$ cat src/rtl/md_iter_divider.sv
// rtl/md_iter_divider.sv - radix-2 restoring DIV/DIVU unit feeding HI (remainder) and LO (quotient)
module md_iter_divider #(
    parameter int WIDTH = 32
) (
    input  logic             clk,
    input  logic             reset,
    input  logic             start,
    input  logic             is_signed,
    input  logic [WIDTH-1:0] dividend,
    input  logic [WIDTH-1:0] divisor,
    input  logic             flush,
    output logic             busy,
    output logic             done,
    output logic [WIDTH-1:0] quotient,
    output logic [WIDTH-1:0] remainder
);

    localparam int CW = (WIDTH > 1) ? $clog2(WIDTH) : 1;
    localparam logic [CW-1:0] LAST = CW'(WIDTH - 1);

    typedef enum logic [1:0] {S_IDLE, S_CALC, S_FIX, S_DONE} state_t;

    state_t           state_q, state_d;
    logic [CW-1:0]    cnt_q, cnt_d;
    logic [WIDTH-1:0] rem_q, rem_d;
    logic [WIDTH-1:0] quo_q, quo_d;
    logic [WIDTH-1:0] dvs_q, dvs_d;
    logic [WIDTH-1:0] qout_q, qout_d;
    logic [WIDTH-1:0] rout_q, rout_d;
    logic             negq_q, negq_d;
    logic             negr_q, negr_d;
    logic             dz_q, dz_d;

    logic             a_neg, b_neg;
    logic [WIDTH-1:0] a_mag, b_mag;
    logic [WIDTH:0]   rem_shift, trial;

    always_ff @(posedge clk or posedge reset) begin
        if (reset) begin
            state_q <= S_IDLE;
            cnt_q   <= '0;
            rem_q   <= '0;
            quo_q   <= '0;
            dvs_q   <= '0;
            qout_q  <= '0;
            rout_q  <= '0;
            negq_q  <= 1'b0;
            negr_q  <= 1'b0;
            dz_q    <= 1'b0;
        end else begin
            state_q <= state_d;
            cnt_q   <= cnt_d;
            rem_q   <= rem_d;
            quo_q   <= quo_d;
            dvs_q   <= dvs_d;
            qout_q  <= qout_d;
            rout_q  <= rout_d;
            negq_q  <= negq_d;
            negr_q  <= negr_d;
            dz_q    <= dz_d;
        end
    end

    always_comb begin
        state_d = state_q;
        unique case (state_q)
            S_IDLE:  if (start && !flush) state_d = S_CALC;
            S_CALC: begin
                if (flush)              state_d = S_IDLE;
                else if (cnt_q == LAST) state_d = S_FIX;
            end
            S_FIX:   state_d = flush ? S_IDLE : S_DONE;
            S_DONE:  state_d = S_IDLE;
            default: state_d = S_IDLE;
        endcase
    end

    // Magnitudes: 0x80..0 negates to itself, which is the right unsigned magnitude.
    always_comb begin
        a_neg     = is_signed & dividend[WIDTH-1];
        b_neg     = is_signed & divisor[WIDTH-1];
        a_mag     = a_neg ? (~dividend + WIDTH'(1)) : dividend;
        b_mag     = b_neg ? (~divisor + WIDTH'(1)) : divisor;
        rem_shift = {rem_q, quo_q[WIDTH-1]};
        trial     = rem_shift - {1'b0, dvs_q};
    end

    always_comb begin
        cnt_d  = cnt_q;
        rem_d  = rem_q;
        quo_d  = quo_q;
        dvs_d  = dvs_q;
        qout_d = qout_q;
        rout_d = rout_q;
        negq_d = negq_q;
        negr_d = negr_q;
        dz_d   = dz_q;
        unique case (state_q)
            S_IDLE: begin
                if (start && !flush) begin
                    negq_d = a_neg ^ b_neg;
                    negr_d = a_neg;
                    dz_d   = (divisor == '0);
                    dvs_d  = b_mag;
                    quo_d  = a_mag;
                    rem_d  = '0;
                    cnt_d  = '0;
                end
            end
            S_CALC: begin
                if (!flush) begin
                    if (!trial[WIDTH]) begin
                        rem_d = trial[WIDTH-1:0];
                        quo_d = {quo_q[WIDTH-2:0], 1'b1};
                    end else begin
                        rem_d = rem_shift[WIDTH-1:0];
                        quo_d = {quo_q[WIDTH-2:0], 1'b0};
                    end
                    cnt_d = cnt_q + CW'(1);
                end
            end
            S_FIX: begin
                if (!flush) begin
                    // Divide by zero must report all ones regardless of sign fix-up.
                    if (dz_q)        qout_d = '1;
                    else if (negq_q) qout_d = ~quo_q + WIDTH'(1);
                    else             qout_d = quo_q;
                    rout_d = negr_q ? (~rem_q + WIDTH'(1)) : rem_q;
                end
            end
            default: ;
        endcase
    end

    always_comb begin
        busy      = (state_q == S_CALC) || (state_q == S_FIX);
        done      = (state_q == S_DONE);
        quotient  = qout_q;
        remainder = rout_q;
    end

endmodule
$ cat config.mk
export PLATFORM = asap7
export DESIGN_NAME = md_iter_divider
export DESIGN_NICKNAME = d
export VERILOG_FILES = /design/src/rtl/md_iter_divider.sv
export SDC_FILE = /design/constraint.sdc
export NUM_CORES = 1
export LEC_CHECK = 0
export ABC_AREA = 1
export BUFFER_PORTS_ARGS = -buffer_cell BUFx2_ASAP7_75t_R
export CAP_MARGIN = 20
export CORE_MARGIN = 2.5
export CORE_UTILIZATION = 35
export CORNER = WC
export CTS_CLUSTER_SIZE = 24
export DETAILED_ROUTE_END_ITERATION = 16
export GPL_TIMING_DRIVEN = 0
export PLACE_DENSITY_LB_ADDON = 0.15
export SYNTH_ARGS = -nofsm -noshare
export SYNTH_HDL_FRONTEND = slang
export SYNTH_SLANG_ARGS = --single-unit
$ cat constraint.sdc
# times in ps, capacitances in fF
create_clock -name clk -period 1220 [get_ports clk]
set_clock_uncertainty 5 [all_clocks]
set_input_delay 366 -clock clk [delete_from_list [all_inputs] [get_ports clk]]
set_output_delay 366 -clock clk [all_outputs]
set_load 2 [all_outputs]
==> impl_metrics.toml <==
[floorplanning]
die-height_um = 29.7
fp.coreArea_um2 = 598
num_rows = 90
fp.dieW_um = 29.7
die-area_um2 = 883
initial_utilization = 0.357
io-pin-count = 135

[setup_path]
endpoint_kind = "output port"
cp.arrival_ps = 567
slowest_stage = "DFFASRHQNx1"
cp_top_family = "buffers and inverters"
start_kind = "register"
cp_cell_sequence = "INVx1 > NOR2x1 > INVx1 > BUFx2 > NAND2x1 > BUFx2"
crit_fanout = 10
crit_required_ps = 849
crit_type = "reg -> out"
crit_buf_inv = 4
slowest_delay_ps = 116

[cells_and_area]
antennaDiodeCount = 0
drive_above_1_share = 0.269
regArea_um2 = 64.4
layout_commonest_cell = "INVx1"
finalInstanceArea_um2 = 245
layout_common_cells = "INVx1, BUFx2, NOR2x1"
n_fill_cell = 3235
final_util = 0.410
areaGrowthSynthToFinish_pct = 14.6
multi_input_area_um2 = 131
nets = 2112
layoutNonFillerInstCount = 2234

[placed_design]
place_area_um2 = 238
pre_cts_ws_ps = 357
io_buffers = 134
gp_congestion = 0.574
dp_cells = 2203
hpwl_um = 4740

[global_routing]
grt_pass1_vias = 14229
gr-usage-all-layers = 0.0754
grt_max_degree = 39
grt_first_pass_wirelength_um = 8360
overflow = 0

[sta]
setup_viol = 0
hold_viol = 0
drv_slew = 0
setup_ws_ps = 282
final.period_utilization = 0.769
worstMarginPinSlew_ps = 165
fin_crit_ps = 938
fmax_ghz = 1.07
rsz0062_at_grt = "false"
relSlewSlack = 0.484

[clocking]
cts_setup_buffers = 0
clk_path_buf_depth = 2
cts.sinks = 170
ctsHoldBuffers = 0
clk_latency_ps = 118
cts_resized = 0
cts_tree = "done"
clk_root_buffer_cell = "BUFx8"
path_clk_slew_ps = 22
numCtsBuffers = 17
h-tree-depth = 4

[drt]
drt_iter0_drc = 248
drc = 0
via_per_inst = 6.97
vias = 15582
post_drt_wl_per_cell_um = 2.50
m4_length_um = 466
first_pass_iters = 4
drt-total-wl_um = 5590
dr_wl_m3_um = 2480
wl_m2_um = 2510
drtAntennaViolNets = 0

[synth]
synth_seq_cells = 170
syn_inst = 1715
synth.top_cell.area_share = 0.301
ys_warn_count = 1
yosysSeqAreaShare = 0.301
synthTopCellsByArea = "DFFASRHQNx1, OAI21x1, NOR2x1"
syn-cell-area_um2 = 214
avgSynthCellArea_um2 = 0.125
synth.distinct_cells = 44
synth_top_flop_cell = "DFFASRHQNx1"
yosys.area.top_type = "DFFASRHQNx1"
synthArstFlopShare = 1.00

[power_and_ir_drop]
ir_drop_v = 0.00194
powerDensity_nw_per_um2 = 5280
p_leak_uw = 2.38

[min_path]
worstHoldPathType = "reg -> reg"

[run_status]
outcome = "complete, no violations"

[run]
drv_cap = 0
-- worst reg2reg max path, stage by stage (launching register included) --
cell	delay [ps]
DFFASRHQNx1	140
NAND2x1	59
FAx1	38
INVx1	32
NAND3x1	27
AOI21x1	42
NAND2x2	24
AOI21x1	32
OAI21x1	27
NAND3x1	58
AND2x4	46
BUFx12f	31
BUFx12f	40
OAI21x1	27
OAI21x1	19
-- routing by layer --
metal | track usage | part of all wire | vias to the layer above
M5 | 0.0153 | 0.023 | 2
M3 | 0.138 | 0.44 | 705
M4 | 0.0247 | 0.083 | 101
M6 | 0 | 0.00018 | 0
M1 | - | - | 6025
M7 | 0 | 0 | -
M2 | 0.190 | 0.45 | 8749
-- cells in the mapped netlist, types with 50 or more instances --
| cell type | instances |
|---|---|
| AOI21x1 | 99 |
| XOR2x2 | 67 |
| DFFASRHQNx1 | 170 |
| NAND2x1 | 105 |
| OR3x1 | 53 |
| BUFx2 | 56 |
| OAI21x1 | 159 |
| AND2x2 | 106 |
| NOR2x1 | 186 |
| INVx1 | 246 |
| AND3x1 | 50 |
| AO21x1 | 151 |
-- cells by family (layout without fill, tap and decap cells) --
group,Yosys count,after routing,synth area share
flip-flops,170,170,0.301
adder cells (fa/ha/maj),6,6,0.00402
XOR/XNOR,120,120,0.0910
other,1,170,0.000205
buffers and inverters,327,497,0.0844
AO/OA/AOI/OAI,505,505,0.257
AND/OR/NAND/NOR,586,586,0.262
-- report_power, final --
part	leakage (µW)	switching [µW]	internal [µW]	total (µW)
registers	0.402	75.3	218	293
clock network	0.147	55.0	88.8	144
logic	1.83	470	384	856
-- stage by stage --
| stage | total power, µW | TNS [ps] | hold slack [ps] |
|---|---|---|---|
| CTS | 1300 | 0 | 78.3 |
| detailed placement | 1150 | 0 | 78.5 |
| global route | 1350 | 0 | 81.8 |
| floorplan | 1010 | 0 | 73.0 |
| finish | 1290 | 0 | 78.5 |
| global placement | 1150 | -43058 | 78.5 |
-- area by class of cell --
cell class,count,area share
Multi-Input combinational cell,1217,0.536
Sequential cell,170,0.263
Timing Repair Buffer,139,0.0464
Inverter,253,0.0457
Tie cell,170,0.0303
Buffer,74,0.0280
Clock buffer,23,0.0259
Tap cell,180,0.0214
Clock inverter,8,0.00363
-- state kept, by name, indices dropped and copies added, names as in the netlist --
name,count
dvs_q,32
quo_q,32
quotient,32
rem_q,32
remainder,32
cnt_q,5
state_q,2
dz_q,1
negq_q,1
negr_q,1
-- worst paths after layout --
kind / from / end / slack (ps) / cells after the start
setup / recovery: state_q[1] / busy / 282 / 6
hold / removal: quotient[15] / quotient[15] / 79 / 1
setup reg to reg: quo_q[31] / rem_q[6] / 534 / 14
hold reg to reg: quotient[15] / quotient[15] / 79 / 1
max in group asynchronous: reset / dvs_q[2] / 722 / 5
min in group asynchronous: reset / quotient[27] / 264 / 2
No activity file was read; power rests on OpenSTA's default activity.
